`config.mk`:
```
export PLATFORM = ihp-sg13g2
export DESIGN_NAME = fifo_rd_ctrl_flat
export DESIGN_NICKNAME = d
export VERILOG_FILES = /design/src/rtl/fifo_pkg.sv /design/src/rtl/fifo_rd_ctrl_if.sv /design/src/rtl/fifo_rd_ptr.sv /design/src/rtl/fifo_rd_ctrl.sv /design/src/flat_wrapper.sv
export SDC_FILE = /design/constraint.sdc
export NUM_CORES = 1
export LEC_CHECK = 0
export ABC_AREA = 1
export BUFFER_PORTS_ARGS = -buffer_cell sg13g2_buf_4
export CAP_MARGIN = 40
export CORE_UTILIZATION = 35
export CTS_CLUSTER_SIZE = 4
export DETAILED_ROUTE_END_ITERATION = 10
export PLACE_DENSITY = 0.6
export SLEW_MARGIN = 20
export SYNTH_ARGS = -nofsm -noshare
export SYNTH_HDL_FRONTEND = slang
export SYNTH_HIERARCHICAL = 1
export SYNTH_SLANG_ARGS = --single-unit
```
`constraint.sdc`:
```
create_clock -name rclk -period 2.1 [get_ports rclk]
set_input_delay 0.42 -clock rclk [delete_from_list [all_inputs] [get_ports rclk]]
set_output_delay 0.42 -clock rclk [all_outputs]
set_load 0.01 [all_outputs]
```
`src/rtl/fifo_pkg.sv`:
```
// Shared definitions for the dual-clock FIFO read side.
// Contents:
//   gray_word_t  - wide working type for pointer conversions; callers cast
//                  their pointer into it and cast the result back to width
//   occ_e        - occupancy states of the 2-entry prefetch buffer
//   bin2gray     - binary to reflected Gray code
//   gray2bin     - reflected Gray code to binary
package fifo_pkg;

   // Conversions run on a 32-bit word so that any pointer width up to 32 bits
   // can share one function. Zero-extended upper bits stay zero in both
   // directions, so truncating the result back gives the right answer.
   typedef logic [31:0] gray_word_t;

   typedef enum logic [1:0] {
      OCC_EMPTY = 2'd0,
      OCC_ONE   = 2'd1,
      OCC_TWO   = 2'd2
   } occ_e;

   function automatic gray_word_t bin2gray(input gray_word_t b);
      return b ^ (b >> 1);
   endfunction

   // Each binary bit is the XOR of all Gray bits at and above it.
   function automatic gray_word_t gray2bin(input gray_word_t g);
      gray_word_t b;
      b[31] = g[31];
      for (int i = 30; i >= 0; i--) begin
         b[i] = b[i+1] ^ g[i];
      end
      return b;
   endfunction

endpackage

```
`src/rtl/fifo_rd_ctrl_if.sv`:
```
// Bus bundle between the FIFO read controller and its surroundings.
// Carries the RAM read port (raddr, ren, rdata) and the consumer handshake
// (dout, dout_valid, dout_ready).
//   master - the read controller: drives raddr/ren/dout/dout_valid
//   slave  - RAM and consumer: drive rdata and dout_ready
interface fifo_rd_ctrl_if #(
   parameter int ADDRSIZE = 8,
   parameter int DATASIZE = 8
);
   logic [ADDRSIZE-1:0] raddr;
   logic                ren;
   logic [DATASIZE-1:0] rdata;
   logic [DATASIZE-1:0] dout;
   logic                dout_valid;
   logic                dout_ready;

   modport master (
      output raddr, ren, dout, dout_valid,
      input  rdata, dout_ready
   );

   modport slave (
      input  raddr, ren, dout, dout_valid,
      output rdata, dout_ready
   );
endinterface

```
`src/rtl/fifo_rd_ptr.sv`:
```
// Read pointer, empty flag and fill count for the FIFO read domain.
// Ports:
//   rclk      - read clock
//   rrst_n    - synchronous active-low reset
//   ren       - a RAM read is issued this clock; advances the pointer
//   rq2_wptr  - write pointer (Gray) already synchronized into rclk
//   rptr      - registered Gray read pointer for the write-side synchronizer
//   raddr     - binary RAM address (low bits of the binary pointer)
//   rempty    - registered empty flag
//   rd_count  - registered count of words in RAM not yet read
module fifo_rd_ptr
   import fifo_pkg::*;
#(
   parameter int ADDRSIZE = 8
) (
   input  logic                rclk,
   input  logic                rrst_n,
   input  logic                ren,
   input  logic [ADDRSIZE:0]   rq2_wptr,
   output logic [ADDRSIZE:0]   rptr,
   output logic [ADDRSIZE-1:0] raddr,
   output logic                rempty,
   output logic [ADDRSIZE:0]   rd_count
);

   localparam int PW = ADDRSIZE + 1;

   logic [ADDRSIZE:0] rbin;
   logic [ADDRSIZE:0] rbnext;
   logic [ADDRSIZE:0] rgnext;
   logic [ADDRSIZE:0] wbin;

   // Next pointer values. The extra MSB lets full and empty be told apart:
   // equal Gray pointers mean empty, so wrap needs no special handling.
   always_comb begin
      rbnext = rbin + PW'(ren);
      rgnext = PW'(bin2gray(gray_word_t'(rbnext)));
      wbin   = PW'(gray2bin(gray_word_t'(rq2_wptr)));
   end

   // Pointer and flag registers. Empty compares against the synchronized
   // write pointer as sampled now, so a write landing on the same clock only
   // shows up one clock later (stale empty, never a false not-empty).
   always_ff @(posedge rclk) begin
      if (!rrst_n) begin
         rbin     <= '0;
         rptr     <= '0;
         rempty   <= 1'b1;
         rd_count <= '0;
      end else begin
         rbin     <= rbnext;
         rptr     <= rgnext;
         rempty   <= (rgnext == rq2_wptr);
         rd_count <= wbin - rbnext;
      end
   end

   assign raddr = rbin[ADDRSIZE-1:0];

endmodule

```
`src/rtl/fifo_rd_ctrl.sv`:
```
// Read-side controller of the dual-clock FIFO, entirely in the rclk domain.
// Issues RAM reads, owns the read pointer, and presents data through a
// 2-entry prefetch buffer (head = dout, plus one skid entry) so a consumer
// holding dout_ready high receives one word per clock.
// Ports:
//   rclk      - read clock, the only clock here
//   rrst_n    - synchronous active-low reset; discards buffered/in-flight words
//   rq2_wptr  - synchronized write pointer, Gray code
//   rptr      - registered Gray read pointer to the write-side synchronizer
//   rempty    - registered empty flag of the RAM side
//   rd_count  - registered, conservative count of unread RAM words
//   bus       - master side of fifo_rd_ctrl_if (RAM read port + consumer handshake)
module fifo_rd_ctrl
   import fifo_pkg::*;
#(
   parameter int ADDRSIZE = 8,
   parameter int DATASIZE = 8
) (
   input  logic              rclk,
   input  logic              rrst_n,
   input  logic [ADDRSIZE:0] rq2_wptr,
   output logic [ADDRSIZE:0] rptr,
   output logic              rempty,
   output logic [ADDRSIZE:0] rd_count,
   fifo_rd_ctrl_if.master    bus
);

   occ_e                occ_q;
   occ_e                occ_d;
   logic [DATASIZE-1:0] dout_q;
   logic [DATASIZE-1:0] dout_d;
   logic [DATASIZE-1:0] skid_q;
   logic [DATASIZE-1:0] skid_d;
   logic                inflight_q;
   logic                pop;
   logic                ren;
   logic [2:0]          level;

   fifo_rd_ptr #(
      .ADDRSIZE (ADDRSIZE)
   ) u_rd_ptr (
      .rclk     (rclk),
      .rrst_n   (rrst_n),
      .ren      (ren),
      .rq2_wptr (rq2_wptr),
      .rptr     (rptr),
      .raddr    (bus.raddr),
      .rempty   (rempty),
      .rd_count (rd_count)
   );

   // Read issue. level is how many words the buffer will hold after this
   // clock if nothing new is read; a read is only issued when that leaves
   // room, which is what guarantees no word ever arrives while already full.
   always_comb begin
      pop   = (occ_q != OCC_EMPTY) && bus.dout_ready;
      level = {1'b0, occ_q} + {2'b00, inflight_q} - {2'b00, pop};
      ren   = !rempty && (level < 3'd2);
   end

   // Prefetch buffer next state. An arrival is the RAM word for a read issued
   // last clock. With two words held, a pop promotes the skid entry to head.
   always_comb begin
      occ_d  = occ_q;
      dout_d = dout_q;
      skid_d = skid_q;
      case (occ_q)
         OCC_EMPTY: begin
            if (inflight_q) begin
               occ_d  = OCC_ONE;
               dout_d = bus.rdata;
            end
         end
         OCC_ONE: begin
            if (inflight_q && pop) begin
               dout_d = bus.rdata;
            end else if (inflight_q) begin
               occ_d  = OCC_TWO;
               skid_d = bus.rdata;
            end else if (pop) begin
               occ_d = OCC_EMPTY;
            end
         end
         OCC_TWO: begin
            if (pop) begin
               occ_d  = OCC_ONE;
               dout_d = skid_q;
            end
         end
         default: begin
            occ_d = OCC_EMPTY;
         end
      endcase
   end

   // Buffer registers. Clearing inflight_q on reset is what drops the RAM
   // return of any read issued just before reset.
   always_ff @(posedge rclk) begin
      if (!rrst_n) begin
         occ_q      <= OCC_EMPTY;
         dout_q     <= '0;
         skid_q     <= '0;
         inflight_q <= 1'b0;
      end else begin
         occ_q      <= occ_d;
         dout_q     <= dout_d;
         skid_q     <= skid_d;
         inflight_q <= ren;
      end
   end

   // A word arriving while both entries are occupied would be lost.
   assert property (@(posedge rclk) disable iff (!rrst_n)
      !((occ_q == OCC_TWO) && inflight_q));

   assign bus.ren        = ren;
   assign bus.dout       = dout_q;
   assign bus.dout_valid = (occ_q != OCC_EMPTY);

endmodule

```
`src/flat_wrapper.sv`:
```
// flat-port wrapper written by rule: the top's interface ports become plain ports
module fifo_rd_ctrl_flat import fifo_pkg::*;
#(
   parameter int ADDRSIZE = 8,
   parameter int DATASIZE = 8
)
  (rclk, rrst_n, rq2_wptr, rptr, rempty, rd_count, bus_raddr, bus_ren, bus_dout, bus_dout_valid, bus_rdata, bus_dout_ready);
  fifo_rd_ctrl_if #(.ADDRSIZE(ADDRSIZE), .DATASIZE(DATASIZE)) bus_i ();
  input  logic rclk;
  input  logic rrst_n;
  input  logic [ADDRSIZE:0] rq2_wptr;
  output logic [ADDRSIZE:0] rptr;
  output logic rempty;
  output logic [ADDRSIZE:0] rd_count;
  output wire logic [$bits(bus_i.raddr)-1:0] bus_raddr;
  output wire logic [$bits(bus_i.ren)-1:0] bus_ren;
  output wire logic [$bits(bus_i.dout)-1:0] bus_dout;
  output wire logic [$bits(bus_i.dout_valid)-1:0] bus_dout_valid;
  input wire logic [$bits(bus_i.rdata)-1:0] bus_rdata;
  input wire logic [$bits(bus_i.dout_ready)-1:0] bus_dout_ready;
  assign bus_raddr = bus_i.raddr;
  assign bus_ren = bus_i.ren;
  assign bus_dout = bus_i.dout;
  assign bus_dout_valid = bus_i.dout_valid;
  assign bus_i.rdata = bus_rdata;
  assign bus_i.dout_ready = bus_dout_ready;
  fifo_rd_ctrl #(.ADDRSIZE(ADDRSIZE), .DATASIZE(DATASIZE)) u_core (.rclk(rclk), .rrst_n(rrst_n), .rq2_wptr(rq2_wptr), .rptr(rptr), .rempty(rempty), .rd_count(rd_count), .bus(bus_i));
endmodule
```
# After elaboration in Yosys (flattened, before gate mapping)
# Cells that the tools add are included.
[op_classes] n_reduce_logical=10 n_addsub=4 muxes=10 eq_ne=8 order_cmp=1 bitwise_logic=10
[ops] op="8-bit two-way mux" n=3
[ops] op="8-bit case mux with 3 select lines" n=1
[ops] op="2-bit two-way mux" n=5
[ops] op="9-bit by 1-bit adder with 9-bit output" n=1
[ops] op="9-bit == test" n=1
[ops] op="9-bit subtractor" n=1
[ops] op="9-bit by 8-bit XOR with 9-bit output" n=1
[ops] op="4-bit AND reduction" n=2
[ops] op="1-bit XOR" n=8
[ops] op="2-bit by 1-bit inequality test with 1-bit output (second input constant)" n=3
[ops] op="2-bit case mux with 3 select lines" n=1
[ops] op="2-bit by 1-bit adder with 3-bit output" n=1
[ops] op="1-bit logical AND" n=3
[ops] op="3-bit by 2-bit < comparator with 1-bit output (second input constant)" n=1
[ops] op="3-bit by 1-bit inequality test with 1-bit output (second input constant)" n=1
[ops] op="3-bit AND reduction" n=1
[ops] op="3-bit nonzero test" n=1
[ops] op="3-bit by 1-bit subtractor with 3-bit output" n=1
[ops] op="2-bit by 1-bit == test with 1-bit output (second input constant)" n=1
[ops] op="2-bit == test (second input constant)" n=1
[ops] op="2-bit zero test" n=1
[ops] op="2-bit inequality test (second input constant)" n=1
[ops] op="2-bit nonzero test" n=1
[ops] op="1-bit zero test" n=1
[ops] op="1-bit NOT" n=1
[word_totals] inputBits=20 reg_bits=47

# Longest topological paths before layout
# Gate-level depths: netlist of the first run.
[depth] ltp_word=9 ltp_mapped=27 mapped_depth_nobuf=27

# Modules after synthesis
# Netlist of the first run, hierarchy kept.
[by_module_without_submodules] module="fifo_rd_ptr" area_per_inst_um2=2941.1 cells_per_inst=210 instances=1 seq_area_each_um2=1322.7
[by_module_without_submodules] module="fifo_rd_ctrl" area_per_inst_um2=1867.0 cells_per_inst=131 instances=1 seq_area_each_um2=930.8

# Worst setup path after synthesis of the first run
# Ideal clock, no wire load.
[synth_path] path_type="input to register" startpoint="in bus_dout_ready" endpoint="reg u_core.u_rd_ptr.rd_count[8]" t_required_ns=1.982 path_stages=23 slack_ns=-0.173 t_arrival_ns=2.156 cell_sequence="nor2_1 nor3_1 inv_1 nor3_1 inv_1 nor2_1 inv_1 nor2_1 inv_1 nor2_1 inv_1 nor2_1 inv_1 nor2_1 nor2_1 nor2_1 nor2_1 nand2b_1 inv_2 nand4_1 nand2_1 nand2_1 nor2b_1"
[synth_via] elab_chain_len=6
[synth_rtl] item="start: declaration" line="flat_wrapper.sv:20" rtl="input wire logic [$bits(bus_i.dout_ready)-1:0] bus_dout_ready;"
[synth_rtl] item="1-bit logical AND" line="fifo_rd_ctrl.sv:56" rtl="pop = (occ_q != OCC_EMPTY) && bus.dout_ready;"
[synth_rtl] item="3-bit by 1-bit subtractor with 3-bit output" line="fifo_rd_ctrl.sv:57" rtl="level = {1'b0, occ_q} + {2'b00, inflight_q} - {2'b00, pop};"
[synth_rtl] item="3-bit by 2-bit < comparator with 1-bit output" line="fifo_rd_ctrl.sv:58" rtl="ren = !rempty && (level < 3'd2);"
[synth_rtl] item="1-bit logical AND" line="fifo_rd_ctrl.sv:58"
[synth_rtl] item="via bus_ren" line="flat_wrapper.sv:16" rtl="output wire logic [$bits(bus_i.ren)-1:0] bus_ren;"
[synth_rtl] item="9-bit by 1-bit adder with 9-bit output" line="fifo_rd_ptr.sv:36" rtl="rbnext = rbin + PW'(ren);"
[synth_rtl] item="9-bit subtractor" line="fifo_rd_ptr.sv:54" rtl="rd_count <= wbin - rbnext;"
[synth_rtl] item="end signal: assignment" line="fifo_rd_ptr.sv:54"
[synth_rtl] item="end: declaration" line="fifo_rd_ptr.sv:23" rtl="output logic [ADDRSIZE:0] rd_count"
# The timed path passes the listed nets, and every way through them passes these cells.
# A chain may end at the register's enable or synchronous reset.

# Worst setup path after layout of the first run
[layout_path] startpoint="in rq2_wptr[8]" endpoint="reg u_core.u_rd_ptr.rd_count[7]"
[layout_via] elab_chain_len=9
[layout_rtl] item="start: declaration" line="flat_wrapper.sv:11" rtl="input logic [ADDRSIZE:0] rq2_wptr;"
[layout_rtl] item="1-bit XOR *" line="fifo_pkg.sv:30" rtl="b[i] = b[i+1] ^ g[i];"
[layout_rtl] item="1-bit XOR (7 in a row)" line="fifo_pkg.sv:30"
[layout_rtl] item="9-bit subtractor *" line="fifo_rd_ptr.sv:54"
# Every way passes the cells marked *; elsewhere a longest branch is shown, timed or not.

==> impl_metrics.py, run 1 <==
metrics = {
    "global_route": {
        "number_of_antenna_violations_at_the_first_check_in_global_routing": 0,
        "grt_start_max_net_pins": 9,
        "remaining_global_route_overflow": 0,
        "global_route_wire_length_before_repair_um": 14950,
        "global_route.usage.total_pct": 5.672,
        "first_global_vias": 2518,
    },
    "clocking": {
        "ctsHoldBuffers": 0,
        "cts_inserted_buffers": 9,
        "cts_root_buf": "sg13g2_buf_4",
        "clk_path_buf_depth": 2,
        "worst_setup_hold_path_clk_slew_ps": 40,
        "clkSinkCount": 46,
        "tritoncts": "built",
        "worst_skew_pair.late_latency_ps": 240,
        "h-tree-depth": 3,
    },
    "outcome": {
        "status": "finished clean",
    },
    "worst_setup_path": {
        "worstPathArrival_ps": 2190,
        "worstSetupPathType": "primary input to flip-flop",
        "timing.critical_path.required_ps": 2220,
        "critical_path.max_fanout": 4,
        "timing.critical_path.to_type": "flip-flop",
        "crit_path_start_kind": "primary input",
    },
    "finish": {
        "fin_util_pct": 51.22,
        "finalNetCount": 546,
        "mostFrequentLayoutCell": "sg13g2_buf_1",
        "commonest_cells_after_routing_fill_and_taps_aside": "78 x sg13g2_buf_1, 64 x sg13g2_buf_4, 57 x sg13g2_nor2_1, 46 x sg13g2_tiehi, 43 x sg13g2_dfrbpq_1",
        "multi_input_comb_area_mm2": 0.002315,
        "flow.area_growth_from_synthesis_pct": 40.91,
        "area.sequential_mm2": 0.002259,
        "layoutNonFillerInstCount": 526,
        "antennaDiodeCount": 0,
        "drive_gt1_share_pct": 24.33,
        "n_fill_cell": 796,
    },
    "power_and_ir_drop": {
        "power.share.combinational_pct": 17.8,
        "switchingPower_uw": 385.7,
        "vdd.ir_drop.worst_v": 0.004239,
        "fraction_of_power_consumed_by_sequential_logic_pct": 63.9,
        "power_density_mw_per_mm2": 291.3,
        "p_leak_uw": 0.4374,
        "p_clk_share_pct": 18.3,
        "internal_power_uw": 1587,
        "power.switching_fraction_pct": 19.54,
    },
    "worst_hold_path": {
        "worst_hold_path_type": "flip-flop to flip-flop",
    },
    "die": {
        "fp.dieArea_mm2": 0.02317,
        "taps": 0,
        "dieHeight_um": 152.2,
        "pin_count": 57,
        "die_width_um": 152.2,
        "fp.coreArea_mm2": 0.01323,
        "floorplan.initialDensity_pct": 36.35,
        "row_count": 30,
    },
    "route": {
        "post_drt_via_cell_ratio": 4.631,
        "number_of_drc_violations_after_detailed_routing": 0,
        "ant_nets": 0,
        "routed_wl_um": 9360,
        "drt_iter0_drc": 75,
        "wl_per_cell_um": 17.79,
        "vias": 2436,
        "detailedRoute.firstPassIterationCount": 4,
    },
    "run": {
        "max-cap-violations": 0,
    },
    "yosys": {
        "postSynthAreaPerCell_um2": 14.10,
        "leading_area_contributor_after_synthesis": "sg13g2_dfrbpq_1",
        "synth_area_leaders": "sg13g2_dfrbpq_1 47%, sg13g2_nor2_1 9.5%, sg13g2_nand2_2 5.9%",
        "netlist_area_mm2": 0.004808,
        "synth.yosys.seq_area_share_pct": 46.87,
        "synth-seq-cells": 46,
        "synth-warning-count": 5,
        "yosysTopAreaCellShare_pct": 46.87,
        "netlist_instances": 341,
        "count_of_unique_library_cells_instantiated_by_yosys": 24,
    },
    "timing": {
        "number_of_setup_violations_in_the_final_report": 0,
        "max_fanout_violation_count": 0,
        "timing.setup.tns_ps": 0,
        "hold_slack_ps": 303.2,
        "fin_skew_ps": 9.893,
        "max-slew-margin-rel_pct": 93.41,
        "report.final.hold_viol_count": 0,
        "period_needed_ps": 2076,
        "final_max_slew_viol_count": 0,
        "unrepaired_setup_endpoints_after_global_routing": "true",
        "min_period_over_period_pct": 98.84,
        "clock.fmax_ghz": 0.4818,
        "tightestPinTransition_ps": 165.1,
    },
    "placement": {
        "gp_congestion": 0.4864,
        "placed_cells": 500,
        "hpwl_after_dpl_um": 7442,
        "portBuffers": 56,
    },
}
## flip-flops by register name, summed over array words and instances, names as in the netlist
| signal | cells |
|---|---|
| u_core/u_rd_ptr/rempty | 1 |
| u_core/skid_q | 8 |
| u_core/u_rd_ptr/rptr | 9 |
| u_core/inflight_q | 1 |
| u_core/bus.dout | 8 |
| u_core/u_rd_ptr/rbin | 8 |
| u_core/u_rd_ptr/rd_count | 9 |
| u_core/occ_q | 2 |
## path summary, 6_finish.rpt
| check | start | endpoint | slack [ps] | depth (start not counted) |
|---|---|---|---|---|
| worst max-delay path | rq2_wptr[8] | u_core/u_rd_ptr/rd_count[7]$_SDFF_PN0_ | 20 | 25 |
| worst min-delay path | u_core/u_rd_ptr/rempty$_SDFF_PN1_ | u_core/inflight_q$_SDFF_PN0_ | 300 | 1 |
| worst min register to register | u_core/u_rd_ptr/rempty$_SDFF_PN1_ | u_core/inflight_q$_SDFF_PN0_ | 300 | 1 |
| worst max register to register | u_core/occ_q[0]$_SDFFE_PN0P_ | u_core/u_rd_ptr/rd_count[8]$_SDFF_PN0_ | 160 | 24 |
## final cells by class
cell class	count	share of cell area (%)
Clock inverter	2	0.1607
Multi-Input combinational cell	247	34.17
Clock buffer	9	1.928
Tie cell	46	4.928
Inverter	41	3.990
Timing Repair Buffer	135	21.48
Sequential cell	46	33.34
## critical path, stage by stage
cell and delay, ps:
sg13g2_buf_16 60, sg13g2_nand2_2 40, sg13g2_nand3_1 150, sg13g2_nand2_2 80
sg13g2_nand2_2 50, sg13g2_nand3_1 60, sg13g2_nand3_1 130, sg13g2_nand3_1 70
sg13g2_buf_4 100, sg13g2_buf_1 70, sg13g2_nand3_1 70, sg13g2_nand3_1 60
sg13g2_nand3_1 110, sg13g2_nand2_2 70, sg13g2_nand2_2 50, sg13g2_nand2_2 40
sg13g2_nand2_2 60, sg13g2_nand2_2 40, sg13g2_nand2_2 70, sg13g2_or2_1 130
sg13g2_nand3_1 60, sg13g2_nand2_2 60, sg13g2_nand3_1 40, sg13g2_nand2_1 50
sg13g2_nor2_1 50
## logic make-up (layout without fill, tap and decap cells)
group	count (synthesis)	count (layout)	share of synthesized area, %
buf+inv	46	187	6.226
other cells	2	46	0.3019
simple gates	208	208	36.79
xor+xnor	21	21	6.340
flops	46	46	46.87
compound gates	18	18	3.472
## routing by layer
| metal | track usage (%) | share of wire (%) | routed length [µm] | vias up |
|---|---|---|---|---|
| Metal2 | 14.43 | 56 | 5262 | 1001 |
| Metal4 | 0 | 0.59 | 55 | 0 |
| Metal1 | - | - | - | 1419 |
| Metal3 | 8.921 | 43 | 4043 | 16 |
| Metal5 | 0 | 0 | 0 | - |
## synthesized netlist by cell type
| cell type | count |
|---|---|
| sg13g2_a21o_1 | 1 |
| sg13g2_a21oi_1 | 9 |
| sg13g2_buf_1 | 2 |
| sg13g2_buf_2 | 1 |
| sg13g2_buf_4 | 2 |
| sg13g2_dfrbpq_1 | 46 |
| sg13g2_inv_1 | 34 |
| sg13g2_inv_2 | 4 |
| sg13g2_inv_4 | 3 |
| sg13g2_nand2_1 | 36 |
| sg13g2_nand2_2 | 26 |
| sg13g2_nand2b_1 | 9 |
| sg13g2_nand3_1 | 18 |
| sg13g2_nand4_1 | 3 |
| sg13g2_nor2_1 | 63 |
| sg13g2_nor2_2 | 4 |
| sg13g2_nor2b_1 | 30 |
| sg13g2_nor3_1 | 17 |
| sg13g2_nor4_1 | 1 |
| sg13g2_o21ai_1 | 8 |
| sg13g2_or2_1 | 1 |
| sg13g2_tiehi | 2 |
| sg13g2_xnor2_1 | 17 |
| sg13g2_xor2_1 | 4 |
## power groups by stage
stage | registers, µW | logic, µW | clock network [µW]
6_report | 1260 | 351 | 362
5_1_grt | 1260 | 392 | 416
4_1_cts | 1260 | 331 | 384
3_5_place_dp | 1280 | 330 | 0
3_3_place_gp | 1270 | 325 | 0
2_1_floorplan | 1280 | 169 | 0
## metrics by stage
stage / cell area [µm²] / setup slack (ps) / total power (µW)
after floorplan: 5153 / 4.327 / 1450
after global placement: 6378 / -161.5 / 1600
after detailed placement: 6378 / -254.2 / 1605
after CTS: 6537 / 1.924 / 1974
after global routing: 6775 / -157.4 / 2069
final: 6775 / 24.30 / 1973
## timing repair
action	CTS	global route
gates resized for setup	2	25
pin swaps	4	22
setup buffers	2	13
endpoints found under the setup margin	3	5
No activity file was read; power rests on OpenSTA's default activity.
==> run 2: changes to the inputs <==
- ABC_AREA: 1 -> unset
- CORE_UTILIZATION: 35 -> 47
- PLACE_DENSITY: 0.6 -> 0.75
==> run 2 against run 1 <==
  * The run now ends with setup timing unresolved
  * Sequential cell count unchanged
  * Hold slack worse by 6.9 ps
  * Via count up 25%
  * Power up 4.9%
  * Clock skew is 3.1 ps higher
  * Critical path depth fell by 7
  * Register-to-register slack got worse by 430 ps
  * Global-route usage rose by 2.1 points
  * Sequential share of layout area is 3.2 points lower
==> impl_metrics.py, run 2 <==
metrics = {
    "outcome": {
        "status": "finished with violations",
        "failed_checks": "setup timing",
    },
    "worst_setup_path": {
        "start_of_the_worst_register_to_register_path": "u_core/inflight_q$_SDFF_PN0_",
        "cp.depth": 18,
        "crit_path_max_incr_delay_ps": 230,
        "cell_with_the_largest_stage_delay_on_the_worst_path": "sg13g2_a221oi_1",
        "timing.critical_path.required_ps": 2210,
        "critical_path_buf_inv_count": 5,
        "cpLargestDelayFamily": "compound AO/OA/AOI/OAI gates",
        "r2r_cells": 16,
        "worstSetupPathType": "primary input to flip-flop",
        "crit_path_start_kind": "primary input",
        "worstPathArrival_ps": 2530,
        "crit_end": "u_core/u_rd_ptr/rd_count[7]$_SDFF_PN0_",
        "ff2ff_setup_slack_ps": -270,
        "cp-startpoint": "bus_dout_ready",
        "timing.critical_path.cells": "buf_16 > inv_8 > o21ai_1 > a21oi_2 > nor2_2 > buf_2 > buf_1 > o21ai_1 > mux2_1 > o21ai_1 > a221oi_1 > nand4_1 > nand4_1 > a221oi_1 > buf_2 > nor3_1 > a221oi_1 > mux2_1",
        "timing.critical_path.to_type": "flip-flop",
        "critical_path.max_fanout": 6,
        "r2r_end": "u_core/u_rd_ptr/rd_count[7]$_SDFF_PN0_",
    },
    "finish": {
        "n_fill_cell": 656,
        "largestRegisters": "u_core/u_rd_ptr/rd_count (9), u_core/u_rd_ptr/rptr (9)",
        "postLayoutCellArea_mm2": 0.007483,
        "commonest_cells_after_routing_fill_and_taps_aside": "97 x sg13g2_buf_1, 64 x sg13g2_buf_4, 50 x sg13g2_nor2_1, 46 x sg13g2_dfrbpq_1, 46 x sg13g2_tiehi",
        "finalNetCount": 590,
        "flow.area_growth_from_synthesis_pct": 34.95,
        "drive_gt1_share_pct": 16.32,
        "area.sequential_mm2": 0.002253,
        "layoutNonFillerInstCount": 570,
        "fin_util_pct": 65.46,
        "multi_input_comb_area_mm2": 0.002999,
        "antennaDiodeCount": 0,
        "mostFrequentLayoutCell": "sg13g2_buf_1",
    },
    "clocking": {
        "cts_inserted_buffers": 9,
        "worst_setup_hold_path_clk_slew_ps": 40,
        "worst_skew_pair.late_latency_ps": 230,
        "cts_root_buf": "sg13g2_buf_4",
        "tritoncts": "built",
        "clkSinkCount": 46,
        "clk_path_buf_depth": 2,
        "h-tree-depth": 3,
    },
    "route": {
        "routed_wl_um": 11200,
        "wl_per_cell_um": 19.65,
        "vias": 3055,
        "detailedRoute.firstPassIterationCount": 4,
        "drt_iter0_drc": 246,
        "post_drt_via_cell_ratio": 5.360,
        "ant_nets": 0,
        "number_of_drc_violations_after_detailed_routing": 0,
    },
    "global_route": {
        "first_global_vias": 3122,
        "global_route_wire_length_before_repair_um": 18180,
        "global_route.peak_usage_layer": "Metal2",
        "number_of_antenna_violations_at_the_first_check_in_global_routing": 0,
        "metal4_demand_to_capacity_share_in_global_routing_pct": 0.06814,
        "gr_util_metal2_pct": 20.85,
        "grt_util_metal3_pct": 11.13,
        "grt_start_max_net_pins": 9,
        "global_route.usage.total_pct": 7.726,
        "remaining_global_route_overflow": 0,
    },
    "placement": {
        "placed_cells": 548,
        "placed_cell_area_mm2": 0.007152,
        "portBuffers": 56,
        "hpwl_after_dpl_um": 8833,
        "gp_congestion": 0.4894,
    },
    "yosys": {
        "synth_area_leaders": "sg13g2_dfrbpq_1 41%, sg13g2_xnor2_1 10%, sg13g2_nor2_1 6.7%",
        "count_leader_synth": "sg13g2_nor2_1",
        "ys_dominant_reg_cell": "sg13g2_dfrbpq_1",
        "yosysTopAreaCellShare_pct": 40.64,
        "synth.yosys.seq_area_share_pct": 40.64,
        "synth-warning-count": 5,
        "leading_area_contributor_after_synthesis": "sg13g2_dfrbpq_1",
        "synth-seq-cells": 46,
        "netlist_area_mm2": 0.005545,
        "count_of_unique_library_cells_instantiated_by_yosys": 32,
        "top_cells_by_count_synth": "51 x sg13g2_nor2_1, 46 x sg13g2_dfrbpq_1, 39 x sg13g2_xnor2_1",
        "postSynthAreaPerCell_um2": 14.95,
        "netlist_instances": 371,
    },
    "power_and_ir_drop": {
        "design_power_total_uw": 2070,
        "power_density_mw_per_mm2": 276.6,
        "p_leak_uw": 0.2783,
        "vdd.ir_drop.worst_v": 0.002783,
    },
    "timing": {
        "final_critical_path_setup_slack_ps": -320.4,
        "max-slew-margin-rel_pct": 87.21,
        "report.final.hold_viol_count": 0,
        "period_needed_ps": 2420,
        "max_fanout_violation_count": 0,
        "tightestPinTransition_ps": 320.8,
        "fin_skew_ps": 12.97,
        "clock.fmax_ghz": 0.4132,
        "number_of_setup_violations_in_the_final_report": 4,
        "min_period_over_period_pct": 115.3,
        "unrepaired_setup_endpoints_after_global_routing": "true",
        "timing.setup.tns_ps": -734.6,
        "final_max_slew_viol_count": 0,
    },
    "die": {
        "pin_count": 57,
        "row_count": 28,
        "fp.dieArea_mm2": 0.02063,
        "taps": 0,
        "floorplan.initialDensity_pct": 48.51,
        "dieHeight_um": 143.6,
        "fp.coreArea_mm2": 0.01143,
        "die_width_um": 143.6,
    },
    "run": {
        "max-cap-violations": 0,
    },
    "worst_hold_path": {
        "worst_hold_path_type": "flip-flop to flip-flop",
    },
}
-- run 2: cell count changes in the layout (fill, tap and decap cells not counted), sizes merged, moves of 8 or more --
| cell | change |
|---|---|
| nand2 | -36 |
| buf | +28 |
| o21ai | +28 |
| inv | -25 |
| xnor2 | +22 |
| a21oi | +21 |
| nor2b | -16 |
| nor2 | -15 |
| mux2 | +12 |
| a22oi | +9 |
| and2 | +9 |
| nand3 | -9 |
| xor2 | +8 |
-- run 2: worst register-to-register path: stages, from the launching register on --
cell	delay, ps
sg13g2_dfrbpq_1	200
sg13g2_o21ai_1	130
sg13g2_a21oi_2	100
sg13g2_nor2_2	140
sg13g2_buf_2	130
sg13g2_buf_1	70
sg13g2_o21ai_1	60
sg13g2_mux2_1	150
sg13g2_o21ai_1	110
sg13g2_a221oi_1	160
sg13g2_nand4_1	100
sg13g2_nand4_1	120
sg13g2_a221oi_1	230
sg13g2_buf_2	150
sg13g2_nor3_1	50
sg13g2_a221oi_1	150
sg13g2_mux2_1	200
-- run 2: metal layers --
layer | wire [µm] | vias up
Metal5 | 0 | -
Metal4 | 498 | 0
Metal3 | 4488 | 83
Metal2 | 6211 | 1341
Metal1 | - | 1631
-- run 2: repair_timing --
item	CTS	global route
setup buffers	8	6
hold buffers	0	0
setup endpoints to repair	4	6
pin swaps	16	20
gates resized for setup	11	8
-- run 2: through the flow --
stage / setup WS [ps] / hold WS, ps
3_5_place_dp: -501.6 / 299.6
5_1_grt: -475.6 / 323.3
2_1_floorplan: -521.3 / 284.8
3_3_place_gp: -419.9 / 295.0
6_report: -320.4 / 296.3
4_1_cts: -194.4 / 306.2
-- run 2: worst min-delay path by stage --
stage | startpoint | end | slack, ps | cells past startpoint
after CTS | u_core/u_rd_ptr/rempty$_SDFF_PN1_ | u_core/inflight_q$_SDFF_PN0_ | 310 | 1
final | u_core/u_rd_ptr/rempty$_SDFF_PN1_ | u_core/inflight_q$_SDFF_PN0_ | 300 | 1
after global routing | u_core/u_rd_ptr/rempty$_SDFF_PN1_ | u_core/inflight_q$_SDFF_PN0_ | 320 | 1
after floorplan | u_core/skid_q[0]$_SDFFE_PN0P_ | u_core/skid_q[0]$_SDFFE_PN0P_ | 280 | 2
after detailed placement | u_core/bus.dout[2]$_SDFFE_PN0P_ | u_core/bus.dout[2]$_SDFFE_PN0P_ | 300 | 2
after global placement | u_core/skid_q[5]$_SDFFE_PN0P_ | u_core/skid_q[5]$_SDFFE_PN0P_ | 300 | 2
-- run 2: kinds of logic (layout without fill, tap and decap cells) --
kind of cell | Yosys count | after routing | synth area share, %
AND/OR/NAND/NOR | 145 | 145 | 21.93
AO/OA/AOI/OAI | 80 | 80 | 13.87
XOR/XNOR | 51 | 51 | 13.35
flip-flops | 46 | 46 | 40.64
buffers and inverters | 35 | 190 | 6.021
multiplexers | 12 | 12 | 3.927
other | 2 | 46 | 0.2618
-- run 2: cell type report --
class / count / share of cell area [%]
multi-input combinational: 288 / 40.08
sequential: 46 / 30.12
timing repair buffer: 163 / 22.09
tie: 46 / 4.462
clock buffer: 9 / 1.746
inverter: 16 / 1.358
clock inverter: 2 / 0.1455
-- run 2: report_power, final --
group,internal (µW),switching [µW]
combinational,219,222
clock,161,194
sequential,1260,17.6
